## src/rtl/pkt_merger_pkg.sv

```systemverilog
// pkt_merger_pkg
//   Shared packet definitions used on both sides of the packet router, so the
//   router's egress array plugs straight into the merger's inputs.
//   Contents:
//     PACKET_BITS   packet width (key at KEY_LSB, payload above the key)
//     NUM_CHANNELS  number of router egress channels
//     KEY_LSB       bit position of the 32-bit key inside a packet
//     KEY_BITS      key width
//     CHAN_BITS     width of a channel index
//     packet_t      one packet
//     chan_idx_t    one channel index
package pkt_merger_pkg;

  localparam int PACKET_BITS  = 72;
  localparam int NUM_CHANNELS = 8;
  localparam int KEY_LSB      = 8;
  localparam int KEY_BITS     = 32;
  localparam int CHAN_BITS    = $clog2(NUM_CHANNELS);

  typedef logic [PACKET_BITS-1:0] packet_t;
  typedef logic [CHAN_BITS-1:0]   chan_idx_t;

endpackage

```

## src/rtl/pkt_merger_rr_arbiter.sv

```systemverilog
// rr_arbiter
//   Purely combinational round-robin arbiter. The search starts at the channel
//   after ptr and wraps around, so the channel at ptr itself is searched last.
//   The pointer register is owned by the instantiating block.
//   Ports:
//     req        in   one request bit per channel
//     advance    in   grant may be issued this cycle (gates the one-hot output)
//     ptr        in   channel granted most recently
//     grant      out  one-hot grant, all zero when !advance or no request
//     grant_idx  out  encoded index of the winning channel (ptr when no request)
module rr_arbiter
  import pkt_merger_pkg::*;
#(
  parameter  int NUM_CHANNELS = pkt_merger_pkg::NUM_CHANNELS,
  localparam int CHAN_BITS    = $clog2(NUM_CHANNELS)
) (
  input  logic [NUM_CHANNELS-1:0] req,
  input  logic                    advance,
  input  logic [CHAN_BITS-1:0]    ptr,
  output logic [NUM_CHANNELS-1:0] grant,
  output logic [CHAN_BITS-1:0]    grant_idx
);

  logic [CHAN_BITS-1:0] cand;
  logic                 found;

  // NUM_CHANNELS is a power of two, so truncating ptr+i to CHAN_BITS gives the
  // wrap-around for free; i == NUM_CHANNELS lands back on ptr itself.
  always_comb begin
    grant_idx = ptr;
    found     = 1'b0;
    cand      = ptr;
    for (int i = 1; i <= NUM_CHANNELS; i++) begin
      cand = ptr + CHAN_BITS'(i);
      if (!found && req[cand]) begin
        grant_idx = cand;
        found     = 1'b1;
      end
    end
    grant = '0;
    if (advance && found) begin
      grant[grant_idx] = 1'b1;
    end
  end

endmodule

```

## src/rtl/pkt_merger.sv

```systemverilog
// pkt_merger
//   Merges the router's per-channel egress streams into one output stream.
//   A round-robin arbiter picks one valid channel per cycle and the chosen
//   packet is loaded into a one-entry output register; a packet leaving and a
//   new one arriving in the same cycle reload it without a bubble.
//   Ports:
//     clk_tb            in   clock
//     reset_tb          in   asynchronous active-high reset
//     pkt_in_data_in    in   per-channel packet (unpacked array)
//     pkt_in_vld_in     in   per-channel valid
//     pkt_in_rdy_out    out  per-channel ready, at most one bit high
//     pkt_out_data_out  out  merged packet
//     pkt_out_vld_out   out  merged valid
//     pkt_out_rdy_in    in   downstream ready
//     pkt_out_chan_out  out  source channel of the packet on pkt_out_data_out
//     mg_cnt_out        out  number of packets merged, wraps silently
module pkt_merger
  import pkt_merger_pkg::*;
#(
  parameter  int PACKET_BITS  = pkt_merger_pkg::PACKET_BITS,
  parameter  int NUM_CHANNELS = pkt_merger_pkg::NUM_CHANNELS,
  parameter  int CNT_BITS     = 32,
  localparam int CHAN_BITS    = $clog2(NUM_CHANNELS)
) (
  input  logic                    clk_tb,
  input  logic                    reset_tb,
  input  logic [PACKET_BITS-1:0]  pkt_in_data_in [NUM_CHANNELS],
  input  logic [NUM_CHANNELS-1:0] pkt_in_vld_in,
  output logic [NUM_CHANNELS-1:0] pkt_in_rdy_out,
  output logic [PACKET_BITS-1:0]  pkt_out_data_out,
  output logic                    pkt_out_vld_out,
  input  logic                    pkt_out_rdy_in,
  output logic [CHAN_BITS-1:0]    pkt_out_chan_out,
  output logic [CNT_BITS-1:0]     mg_cnt_out
);

  logic [CHAN_BITS-1:0]    last_grant;
  logic [CHAN_BITS-1:0]    grant_idx;
  logic [NUM_CHANNELS-1:0] grant;
  logic                    out_free;
  logic                    armed;
  logic                    in_hs;

  assign out_free = !pkt_out_vld_out || pkt_out_rdy_in;

  rr_arbiter #(
    .NUM_CHANNELS (NUM_CHANNELS)
  ) u_arb (
    .req       (pkt_in_vld_in),
    .advance   (out_free && armed),
    .ptr       (last_grant),
    .grant     (grant),
    .grant_idx (grant_idx)
  );

  // The arbiter only issues a grant for a valid channel, so the one-hot grant
  // is both the ready vector and the handshake indicator.
  assign pkt_in_rdy_out = grant;
  assign in_hs          = |grant;

  // armed holds every ready low during reset and for the first edge after
  // release, so no packet is accepted before the inputs have been sampled.
  always_ff @(posedge clk_tb or posedge reset_tb) begin
    if (reset_tb) begin
      armed <= 1'b0;
    end else begin
      armed <= 1'b1;
    end
  end

  // Output stage, arbitration pointer and merge counter. A stall blocks the
  // input handshake, so every register simply holds in that case.
  always_ff @(posedge clk_tb or posedge reset_tb) begin
    if (reset_tb) begin
      pkt_out_data_out <= '0;
      pkt_out_chan_out <= '0;
      pkt_out_vld_out  <= 1'b0;
      last_grant       <= CHAN_BITS'(NUM_CHANNELS - 1);
      mg_cnt_out       <= '0;
    end else if (in_hs) begin
      pkt_out_data_out <= pkt_in_data_in[grant_idx];
      pkt_out_chan_out <= grant_idx;
      pkt_out_vld_out  <= 1'b1;
      last_grant       <= grant_idx;
      mg_cnt_out       <= mg_cnt_out + 1'b1;
    end else if (pkt_out_vld_out && pkt_out_rdy_in) begin
      pkt_out_vld_out  <= 1'b0;
    end
  end

endmodule

```

## config.mk

```make
export PLATFORM = ihp-sg13g2
export DESIGN_NAME = pkt_merger
export DESIGN_NICKNAME = d
export VERILOG_FILES = /design/src/rtl/pkt_merger_pkg.sv /design/src/rtl/pkt_merger_rr_arbiter.sv /design/src/rtl/pkt_merger.sv
export SDC_FILE = /design/constraint.sdc
export NUM_CORES = 1
export LEC_CHECK = 0
export BUFFER_PORTS_ARGS = -buffer_cell sg13g2_buf_1
export CAP_MARGIN = 20
export CORE_UTILIZATION = 40
export DETAILED_ROUTE_END_ITERATION = 8
export PLACE_DENSITY = 0.83
export SKIP_LAST_GASP = 1
export SLEW_MARGIN = 25
export SYNTH_ARGS = -nofsm -noshare
export SYNTH_HDL_FRONTEND = slang
export SYNTH_SLANG_ARGS = --single-unit
```

## constraint.sdc

```tcl
create_clock -name clk_tb -period 3.45 [get_ports clk_tb]
set_input_delay 0.69 -clock clk_tb [delete_from_list [all_inputs] [get_ports clk_tb]]
set_output_delay 0.69 -clock clk_tb [all_outputs]
set_load 0.01 [all_outputs]
```

=== Yosys cells after proc, flatten, opt, wreduce, memory -nomap -nowiden ===
Cells that the tools add are included.

* Logic and storage cells: 88
* Register bits after elaboration: 112
* Output and inout port bits: 116

* Magnitude comparators: 11
* $add $sub $neg: 8
* Multiplexer cells: 40
* Bitwise logic cells: 1
* Reduce and logical (&&, ||, !) cells: 22

{| class="wikitable"
|+ Operators by type and width
! kind !! number
|-
| binary-select mux 72 bit (select 3 bit) || 1
|-
| 2-to-1 mux 72 bit || 2
|-
| less-than comparator 3 x 4 -> 1 bit (second input constant) || 9
|-
| adder 32 x 1 -> 32 bit (second input constant) || 1
|-
| binary-select mux 1 bit (select 3 bit) || 8
|-
| 2-to-1 mux 3 bit || 8
|-
| 2-to-1 mux 1 bit || 19
|-
| adder 3 bit (second input constant) || 4
|-
| logical AND 1 bit || 11
|-
| logical NOT 1 bit || 8
|-
| 2-to-1 mux 8 bit || 1
|-
| OR reduction 8 bit || 1
|-
| adder 3 x 2 -> 3 bit (second input constant) || 2
|-
| >= comparator 4 bit (second input constant) || 1
|-
| inverter 3 -> 4 bit || 1
|-
| adder 3 x 1 -> 3 bit (second input constant) || 1
|-
| demux 1 bit (select 3 bit) || 1
|-
| >= comparator 3 x 1 -> 1 bit (second input constant) || 1
|-
| nonzero test 2 bit || 1
|-
| logical OR 1 bit || 1
|}

=== Logic depth before layout (Yosys ltp) ===
Gate-level depths: netlist of run 1.

* Word-level depth: 32
* Gate-level depth with buffers: 16

=== Cells and area by module ===
A second synthesis of run 1 with hierarchy kept.

* Cells, all modules: 889
* Area total of the unflattened synthesis: 17265.8 um^2

{| class="wikitable"
|+ By module, submodules not included
! module !! area an instance (um^2) !! cells each !! seq. area each (um^2) !! times used
|-
| pkt_merger || 15215.6 || 721 || 5486.7 || 1
|-
| rr_arbiter || 2050.2 || 168 || 0.0 || 1
|}

=== Worst setup path after synthesis of run 1 ===
Ideal clock, no wire load.

* Path kind: input to output
* Start: input port pkt_in_vld_in[3]
* End: output port pkt_in_rdy_out[4]
* Buffers on the path: 6
* Data arrival time: 2218 ps
* Cell stages on the path: 14
* Path slack: 542 ps
* Cell sequence: buf_4 mux2_2 mux4_1 or3_1 buf_4 or3_1 o21ai_1 o21ai_1 buf_2 buf_4 nor2_1 buf_2 buf_1 and2_1

* Word-level cells in the longest chain between the ends: 29

{| class="wikitable"
|+ RTL lines
! element !! line !! text
|-
| start: declaration || pkt_merger.sv:28 || <nowiki>input logic [NUM_CHANNELS-1:0] pkt_in_vld_in,</nowiki>
|-
| binary-select mux 1 bit (select 3 bit) || pkt_merger_rr_arbiter.sv:35 || <nowiki>if (!found && req[cand]) begin</nowiki>
|-
| 2-to-1 mux 1 bit (implied by the code) || pkt_merger_rr_arbiter.sv:35 ||
|-
| 2-to-1 mux 1 bit || pkt_merger_rr_arbiter.sv:35 ||
|-
| logical NOT 1 bit || pkt_merger_rr_arbiter.sv:35 ||
|-
| logical AND 1 bit || pkt_merger_rr_arbiter.sv:35 ||
|-
| 2-to-1 mux 1 bit || pkt_merger_rr_arbiter.sv:35 ||
|-
| logical NOT 1 bit || pkt_merger_rr_arbiter.sv:35 ||
|-
| logical AND 1 bit || pkt_merger_rr_arbiter.sv:35 ||
|-
| [13 not listed] || -- ||
|-
| logical NOT 1 bit || pkt_merger_rr_arbiter.sv:35 ||
|-
| logical AND 1 bit || pkt_merger_rr_arbiter.sv:35 ||
|-
| 2-to-1 mux 3 bit || pkt_merger_rr_arbiter.sv:35 ||
|-
| less-than comparator 3 x 4 -> 1 bit (implied by the code) or >= comparator 3 x 1 -> 1 bit (tied branches) || pkt_merger_rr_arbiter.sv:42 || <nowiki>grant[grant_idx] = 1'b1;</nowiki>
|-
| logical AND 1 bit (implied by the code) || pkt_merger_rr_arbiter.sv:42 ||
|-
| 2-to-1 mux 1 bit (implied by the code) || pkt_merger_rr_arbiter.sv:42 ||
|-
| demux 1 bit (select 3 bit) || pkt_merger_rr_arbiter.sv:42 ||
|-
| 2-to-1 mux 8 bit * || pkt_merger_rr_arbiter.sv:41 || <nowiki>if (advance && found) begin</nowiki>
|-
| end: declaration || pkt_merger.sv:29 || <nowiki>output logic [NUM_CHANNELS-1:0] pkt_in_rdy_out,</nowiki>
|}

Mark *: on every way between the ends. The rest lies on a longest branch, timed or not. The select of a mux whose other input is x is not followed.

=== Worst setup path after layout of run 1 ===
* Start: input port pkt_in_vld_in[6]
* End: output port pkt_in_rdy_out[2]

The elaborated chain is that of the path after synthesis.

==> results of run 1 <==
==> state kept, by name, summed over array words and instances, names as in the netlist <==
signal and count:
pkt_out_chan_out 3, pkt_out_vld_out 1, mg_cnt_out 32, last_grant 3, pkt_out_data_out 72, armed 1
==> worst max-delay path: cells and delay by family <==
kind                      cells  cell delay (ns)
xor gates and xnor gates      1             0.14
AOI/OAI and AO/OA             1             0.10
and+or+nand+nor               5             0.62
buffers and inverters         5             0.74
muxes                         1             0.24
==> per-stage QoR <==
stage,hold slack (ns),instance area [sq um],utilization
6_report,0.287,24000,0.545
3_5_place_dp,0.278,23200,0.526
3_3_place_gp,0.270,23200,0.526
4_1_cts,0.289,23900,0.543
5_1_grt,0.302,24000,0.545
2_1_floorplan,0.286,18000,-
==> cell type report <==
cell class | instances | area (sq um)
clock buffers | 17 | 749
inverters | 71 | 394
tie cells | 1 | 7.26
repair buffers | 876 | 6470
fillers | 2415 | 20000
multi-input cells | 785 | 10900
flip-flops and latches | 112 | 5490
==> layout by cell type (no fill, tap or decap), types with 10 or more instances in the layout <==
master / instances
a21oi_1: 26
a221oi_1: 80
a22oi_1: 105
and2_1: 14
and3_1: 15
buf_1: 850
buf_16: 16
buf_2: 19
dfrbpq_1: 112
inv_1: 69
mux2_1: 210
mux4_1: 34
nand2_1: 55
nand2b_1: 22
nand3_1: 12
nor2_1: 47
nor2b_1: 54
nor3_1: 19
o21ai_1: 12
xnor2_1: 29
xor2_1: 10
==> per-layer routing <==
layer | global-route usage | vias to the layer above | wire length (um)
Metal2 | 0.356 | 5799 | 34100
Metal1 | - | 5683 | -
Metal5 | 0 | - | 194
Metal4 | 0.00833 | 22 | 4330
Metal3 | 0.235 | 629 | 31400
==> logic make-up after synthesis <==
logic type / share of synthesized area
muxes: 0.285
xor gates and xnor gates: 0.0315
AOI/OAI and AO/OA: 0.152
DFF: 0.305
other: 0.000403
buffers and inverters: 0.0915
and+or+nand+nor: 0.135
==> repair_timing <==
action,in CTS,in global routing
setup endpoints to repair,0,4
setup buffers,0,3
hold buffers,0,0
==> final timing paths <==
path	to	from	cells after the start
max reg2reg	pkt_out_data_out[51]$_DFFE_PP0P_	last_grant[1]$_DFFE_PP1P_	15
min in group asynchronous	pkt_out_data_out[18]$_DFFE_PP0P_	reset_tb	3
max in group asynchronous	pkt_out_data_out[47]$_DFFE_PP0P_	reset_tb	5
min reg2reg	mg_cnt_out[13]$_DFFE_PP0P_	mg_cnt_out[13]$_DFFE_PP0P_	1
max	pkt_in_rdy_out[2]	pkt_in_vld_in[6]	13
min	mg_cnt_out[13]$_DFFE_PP0P_	mg_cnt_out[13]$_DFFE_PP0P_	1
==> impl_metrics.toml, run 1 <==
[clock_network]
root_buffer = "buf_8"
clk_latency_ns = 0.30
cts_resized = 0
htreeDepth = 4
clockBufferDepth = 2
numCtsBuffers = 17
cts_sinks = 112
cts_tree = "built"
clk_pin_slew_ns = 0.03

[global_routing]
grt_pass1_vias = 12228
grt_max_degree = 17
antenna_found_initial = 0
grt_overflow = 0
grt_pass1_wl_um = 99600
grt.total_usage = 0.147

[min_path]
min_path_type = "reg2reg"

[finish]
drive_above_1_share = 0.0269
nNetsFinal = 2451
n_antenna_cell = 0
fin_cells = 1862
syn_to_final_growth_pct = 33.2

[setup_path]
cp-end-kind = "output pin"
critPathRequiredTime_ns = 2.76
slowest_delay_ns = 0.24
start_kind = "primary input"
cpMostUsedCell = "buf_1"
cp.arrival_ns = 2.53
crit_fanout = 7
r2r_slack_ns = 0.52
critPathSlowestCell = "mux4_1"
path_cells = "buf_1, buf_1, mux4_1, or2_1, or3_1, a21o_1, nand4_1, xnor2_1, buf_2, buf_1, nand2b_1, nor2_1, buf_1"
crit_type = "in2out"

[timing]
post-route-min-period_ns = 3.22
drv_fanout = 1
drv_slew = 0
setup_ws_ns = 0.233
slew_headroom = 0.862
grt_setup_unrepaired = "false"
clock_skew_ns = 0.0107
fmax_mhz = 311
finalCritPeriodShare = 0.932
hold_viol = 0
setup_viol = 0
fin_setup_tns_ns = 0
tightestPinTransition_ns = 0.346

[synth]
syn_area_per_cell_sq_um = 16.6
yosys.area.top_type = "dfrbpq_1"
ys_warn_count = 1
synth_nets = 1669
syn_area_sq_um = 18000
synthFlopType = "dfrbpq_1"
yosys.area.top_type_share = 0.305
syn_inst = 1082
seq_area_frac_synth = 0.305
synth_cell_types = 39
ys_ff_latch = 112
synth_area_leaders = "dfrbpq_1 (30%), mux2_1 (21%), mux4_1 (7.2%)"
synth_most_common_cell = "mux2_1"
synth_commonest_cells = "mux2_1 (210), dfrbpq_1 (112), a22oi_1 (105)"

[floorplanning]
nWellTaps = 0
die_h_um = 247
boundaryPins = 703
rows = 55
start_util = 0.409
dieArea_sq_um = 61100
die_w_um = 247
core_sq_um = 44000

[placed_design]
placed_cells = 1842
hpwlAfterDp_um = 62300
gp_congestion = 0.698
port_buffers = 702
dpl_worst_slack_ns = 0.130

[outcome]
violations = "fanout limit"
status = "finished with violations"

[drt]
antenna_left = 0
wl_um = 70100
drcViolationCount = 0
vias = 12133
post_drt_wl_per_cell_um = 37.6
first_pass_iters = 5
first_iter_violations = 930
vias_per_cell = 6.52

[job]
cap_violations = 0
Power of run 1 is not shown: default switching activity piles up to over one toggle a cycle in this logic, so the estimate is an artifact.
==> inputs of run 2 (changes only) <==
Settings changed: BUFFER_PORTS_ARGS -buffer_cell sg13g2_buf_1 to -buffer_cell sg13g2_buf_2.
==> run 2 against run 1 <==
  * The run still ends with fanout limit unresolved
  * Critical path type is now reg2out
  * Sequential cell count stayed put
  * Register-to-register slack worse by 0.16 ns
  * Utilization is 2.9 points higher
  * Largest cell class unchanged
  * Die area stayed put
  * Highest routed layer unchanged
  * Hold slack hardly changed
  * First-iteration DRC count is 11% higher
  * Critical path depth is 3 lower
  * Design area is 5.3% higher
==> impl_metrics.toml, run 2 (synthesis results as in run 1) <==
[clock_network]
ctsHoldBuffers = 0
clk_pin_slew_ns = 0.03
cts_sinks = 112
root_buffer = "buf_8"
clockBufferDepth = 2
clk_latency_ns = 0.30
htreeDepth = 4
numCtsBuffers = 17
cts_tree = "built"

[timing]
clock_skew_ns = 0.00499
tightestPinTransition_ns = 0.385
drv_fanout = 1
finalCritPeriodShare = 0.934
post-route-min-period_ns = 3.22
slew_headroom = 0.846
fin_setup_tns_ns = 0
setup_viol = 0
fmax_mhz = 310
setup_ws_ns = 0.228
hold_viol = 0
drv_slew = 0
grt_setup_unrepaired = "false"

[placed_design]
port_buffers = 702
hpwlAfterDp_um = 64100
gp_congestion = 0.687
dpl_worst_slack_ns = 0.158

[setup_path]
cp.arrival_ns = 2.53
critPathTopFamily = "simple AND/OR/NAND/NOR gates"
reg2regPathDepth = 13
r2r_start = "last_grant[1]$_DFFE_PP1P_"
cpMostUsedCell = "and2_1"
cp-end-kind = "output pin"
path_cells = "buf_1, mux2_1, mux4_1, o21ai_1, or4_1, nand3_1, xnor2_1, and2_1, and2_1, buf_2"
path_buf_inv = 2
r2r-end = "pkt_out_data_out[43]$_DFFE_PP0P_"
crit_fanout = 8
critPathRequiredTime_ns = 2.76
critPathSlowestCell = "dfrbpq_1"
crit_type = "reg2out"
slowest_delay_ns = 0.28
start_kind = "flip-flop"
r2r_slack_ns = 0.36

[drt]
wl_um = 72500
post_drt_wl_per_cell_um = 38.8
first_iter_violations = 1029
vias_per_cell = 6.48
first_pass_iters = 5
vias = 12096
antenna_left = 0
drcViolationCount = 0

[floorplanning]
core_sq_um = 44000
dieArea_sq_um = 61100
nWellTaps = 0
boundaryPins = 703
die_w_um = 247
rows = 55
die_h_um = 247
start_util = 0.409

[finish]
n_antenna_cell = 0
final_cell_mix = "buf_2 (721), mux2_1 (210), buf_1 (155), dfrbpq_1 (112), a22oi_1 (105)"
drive_above_1_share = 0.402
largest_reg_flops = 72
fillCellCount = 2327
layout_commonest_cell = "buf_2"
nNetsFinal = 2456
syn_to_final_growth_pct = 40.2
top_register = "pkt_out_data_out"
reg.largest.list = "pkt_out_data_out x72, mg_cnt_out x32"

[min_path]
worstHoldEndpoint = "mg_cnt_out[31]$_DFFE_PP0P_"
hold_depth = 1
min_path_type = "reg2reg"
hp-start = "mg_cnt_out[31]$_DFFE_PP0P_"

[global_routing]
antenna_found_initial = 0
grt_pass1_wl_um = 102000
grt_overflow = 0
grt.total_usage = 0.151
grt_pass1_vias = 12448
grt_max_degree = 17

[outcome]
status = "finished with violations"
violations = "fanout limit"

[job]
cap_violations = 0
==> run 2: cell types whose count changed in the layout (fill, tap and decap cells not counted), sizes merged <==
cell and delta:
buf +5
==> run 2: how the worst max path moves through the flow <==
stage / startpoint / endpoint / slack, ns / cells after the start
3_3_place_gp: pkt_in_vld_in[1] / pkt_out_data_out[53]$_DFFE_PP0P_ / 0.28 / 16
2_1_floorplan: pkt_in_vld_in[3] / pkt_in_rdy_out[4] / 0.54 / 14
5_1_grt: last_grant[1]$_DFFE_PP1P_ / pkt_in_rdy_out[4] / 0.01 / 10
6_report: last_grant[1]$_DFFE_PP1P_ / pkt_in_rdy_out[4] / 0.23 / 10
3_5_place_dp: pkt_in_vld_in[1] / pkt_out_data_out[53]$_DFFE_PP0P_ / 0.16 / 16
4_1_cts: last_grant[0]$_DFFE_PP1P_ / pkt_in_rdy_out[1] / 0.13 / 12
==> run 2: routing by layer <==
| metal | share of wire | GRT usage | routed length [um] | vias up |
|---|---|---|---|---|
| Metal1 | - | - | - | 5698 |
| Metal2 | 0.49 | 0.365 | 35500 | 5792 |
| Metal3 | 0.45 | 0.245 | 32800 | 594 |
| Metal4 | 0.057 | 0.00605 | 4170 | 12 |
| Metal5 | 0.00099 | 0 | 72 | - |
==> run 2: worst register-to-register path: cells and delay by family, from the launching register on <==
family | cells | stage delay, ns
buf+inv | 4 | 0.96
simple gates | 2 | 0.34
xor+xnor | 1 | 0.36
compound gates | 3 | 0.34
flops | 1 | 0.28
mux | 3 | 0.68
==> run 2: cell type report <==
class | instances | area [sq um] | share of cell area
inverters | 71 | 394 | 0.0156
clock buffers | 17 | 749 | 0.0297
tie cells | 1 | 7.26 | 0.000288
flip-flops and latches | 112 | 5490 | 0.217
repair buffers | 881 | 7740 | 0.307
multi-input cells | 785 | 10900 | 0.430
==> run 2: timing repair <==
item | in CTS | in global routing
resized for setup | 0 | 1
setup buffers | 0 | 3
setup endpoints to repair | 0 | 2
==> run 2: per-stage QoR <==
step,area [sq um],util,hold slack (ns),std cells
final,25200,0.573,0.288,1867
after detailed placement,24500,0.556,0.281,1847
after CTS,25200,0.573,0.291,1864
after global routing,25200,0.573,0.295,1867
after floorplan,18000,-,0.286,1082
after global placement,24500,0.556,0.272,1847
Power of run 2 is left out for the same reason.
==> inputs of run 3 (changes only) <==
Settings changed: ABC_AREA set to 1, PLACE_DENSITY 0.83 to 0.78.
==> run 3 against run 2 <==
  * The run still ends with fanout limit unresolved
  * Routed wire length increased by 19%
  * Design area increased by 21%
  * Hold slack got worse by 0.0049 ns
  * Register-to-register slack about the same
  * Utilization decreased by 5.9 points
  * Critical endpoint is now pkt_in_rdy_out[7]
  * Largest cell class unchanged
==> impl_metrics.toml, run 3 <==
[outcome]
status = "finished with violations"
violations = "fanout limit"

[timing]
slew_headroom = 0.870
clock_skew_ns = 0.0175
finalCritPeriodShare = 0.926
fin_setup_tns_ns = 0
post-route-min-period_ns = 3.20
drv_slew = 0
grt_setup_unrepaired = "false"
drv_fanout = 1
setup_viol = 0
tightestPinTransition_ns = 0.325
hold_viol = 0
fmax_mhz = 313

[placed_design]
hpwlAfterDp_um = 75200
port_buffers = 702
gp_congestion = 0.645

[drt]
first_iter_violations = 1373
vias = 16997
wl_um = 86600
antenna_left = 0
post_drt_wl_per_cell_um = 29.4
first_pass_iters = 5
drcViolationCount = 0
vias_per_cell = 5.76

[synth]
syn_area_sq_um = 24100
synthFlopType = "dfrbpq_1"
ys_ff_latch = 112
synth_most_common_cell = "nand2_1"
synth_cell_types = 32
yosys.area.top_type = "nand2_1"
seq_area_frac_synth = 0.228
ys_warn_count = 1
synth_commonest_cells = "nand2_1 (801), nand3_1 (384), nor2b_2 (139)"
synth_area_leaders = "nand2_1 (24%), dfrbpq_1 (23%), nand3_1 (14%)"
syn_area_per_cell_sq_um = 11.3
yosys.area.top_type_share = 0.241
syn_inst = 2127
synth_nets = 2714

[finish]
largest_reg_flops = 72
layout_commonest_cell = "nand2_1"
reg.largest.list = "pkt_out_data_out x72, mg_cnt_out x32"
fillCellCount = 3690
top_register = "pkt_out_data_out"
final_cell_mix = "nand2_1 (801), buf_2 (719), nand3_1 (384), buf_1 (248), nor2b_2 (139)"
nNetsFinal = 3539
drive_above_1_share = 0.331
n_antenna_cell = 0
syn_to_final_growth_pct = 26.3

[global_routing]
grt_pass1_wl_um = 123000
grt_max_degree = 17
grt.total_usage = 0.138
grt_overflow = 0
antenna_found_initial = 0
grt_pass1_vias = 16851

[clock_network]
htreeDepth = 4
clk_latency_ns = 0.31
clk_pin_slew_ns = 0.03
cts_sinks = 112
root_buffer = "buf_8"
numCtsBuffers = 17
clockBufferDepth = 2
cts_tree = "built"

[setup_path]
start_kind = "flip-flop"
r2r_start = "last_grant[0]$_DFFE_PP1P_"
cp-end-kind = "output pin"
worstSetupStartpoint = "last_grant[0]$_DFFE_PP1P_"
cp-endpoint = "pkt_in_rdy_out[7]"
crit_type = "reg2out"
reg2regPathDepth = 26
r2r-end = "pkt_out_data_out[15]$_DFFE_PP0P_"
crit_fanout = 8
critPathRequiredTime_ns = 2.76
r2r_slack_ns = 0.36
cp.arrival_ns = 2.51

[floorplanning]
rows = 64
core_sq_um = 59200
die_w_um = 280
dieArea_sq_um = 78600
boundaryPins = 703
nWellTaps = 0
die_h_um = 280
start_util = 0.407

[job]
cap_violations = 0

[min_path]
min_path_type = "reg2reg"
==> run 3: changes by cell type after synthesis, moves of 45 or more <==
cell | previous run | this run
nand2_1 | 55 | 801
nand3_1 | 12 | 384
mux2_1 | 210 | 0
nor2b_2 | 1 | 139
a22oi_1 | 105 | 1
a221oi_1 | 80 | 0
nand2_2 | 0 | 74
o21ai_1 | 12 | 75
nand2b_1 | 22 | 75
buf_8 | 4 | 49
==> run 3: area by class of cell <==
cell class,instances,area [sq um],share of cell area
Sequential cell,112,5490,0.180
Multi-Input combinational cell,1742,15200,0.499
Timing Repair Buffer,973,8410,0.276
Tie cell,1,7.26,0.000238
Clock buffer,17,749,0.0246
Inverter,105,595,0.0196
==> run 3: worst max-delay path, stage by stage (launching register included) <==
cell      delay [ns]
dfrbpq_2        0.25
buf_1           0.15
buf_2           0.13
xnor2_1         0.14
nand2_1         0.08
nand2_2         0.07
nand2_2         0.05
nand2_2         0.07
nor2_2          0.07
nand2_2         0.08
nor2b_2         0.10
nand3_1         0.12
buf_4           0.12
nand2_2         0.03
nand2_2         0.06
nand3_1         0.06
nand2_2         0.15
nor2_2          0.12
inv_1           0.13
nor2_1          0.09
buf_2           0.11
==> run 3: cell families after synthesis <==
family / count (synthesis) / synth area share
flops: 112 / 0.228
simple gates: 1621 / 0.578
other cells: 1 / 0.000301
xor+xnor: 28 / 0.0169
compound gates: 93 / 0.0355
buf+inv: 272 / 0.142
==> run 3: worst min path at each step <==
stage | endpoint | slack [ns] | from | cells after the start
detailed placement | mg_cnt_out[31]$_DFFE_PP0P_ | 0.28 | mg_cnt_out[31]$_DFFE_PP0P_ | 1
global placement | mg_cnt_out[31]$_DFFE_PP0P_ | 0.27 | mg_cnt_out[31]$_DFFE_PP0P_ | 1
finish | mg_cnt_out[31]$_DFFE_PP0P_ | 0.28 | mg_cnt_out[31]$_DFFE_PP0P_ | 1
global route | mg_cnt_out[31]$_DFFE_PP0P_ | 0.30 | mg_cnt_out[31]$_DFFE_PP0P_ | 1
CTS | mg_cnt_out[31]$_DFFE_PP0P_ | 0.29 | mg_cnt_out[31]$_DFFE_PP0P_ | 1
floorplan | mg_cnt_out[31]$_DFFE_PP0P_ | 0.29 | mg_cnt_out[31]$_DFFE_PP0P_ | 1
==> run 3: per-layer routing <==
metal   wire length (um)  vias up  part of all wire  global-route usage
Metal5               114        -            0.0013                   0
Metal4              5600       14             0.065             0.00855
Metal3             41800      784              0.48               0.241
Metal2             39100     7796              0.45               0.311
Metal1                 -     8403                 -                   -
==> run 3: metrics by stage <==
stage	instances	setup WS [ns]	area, sq um	hold slack [ns]	util
after floorplan	2127	0.607	24100	0.286	-
after global placement	2921	0.260	29600	0.273	0.500
after detailed placement	2921	0.169	29600	0.276	0.500
after CTS	2940	0.0251	30400	0.286	0.513
after global routing	2950	0.00830	30400	0.298	0.514
final	2950	0.255	30400	0.283	0.514
==> run 3: timing repair <==
action | 4_1_cts | 5_1_grt
setup buffers | 2 | 10
pin swaps | 1 | 5
resized for setup | 0 | 2
endpoints found under the setup margin | 2 | 33
hold buffers | 0 | 0
cloned | 0 | 0
Power of run 3 is left out for the same reason.
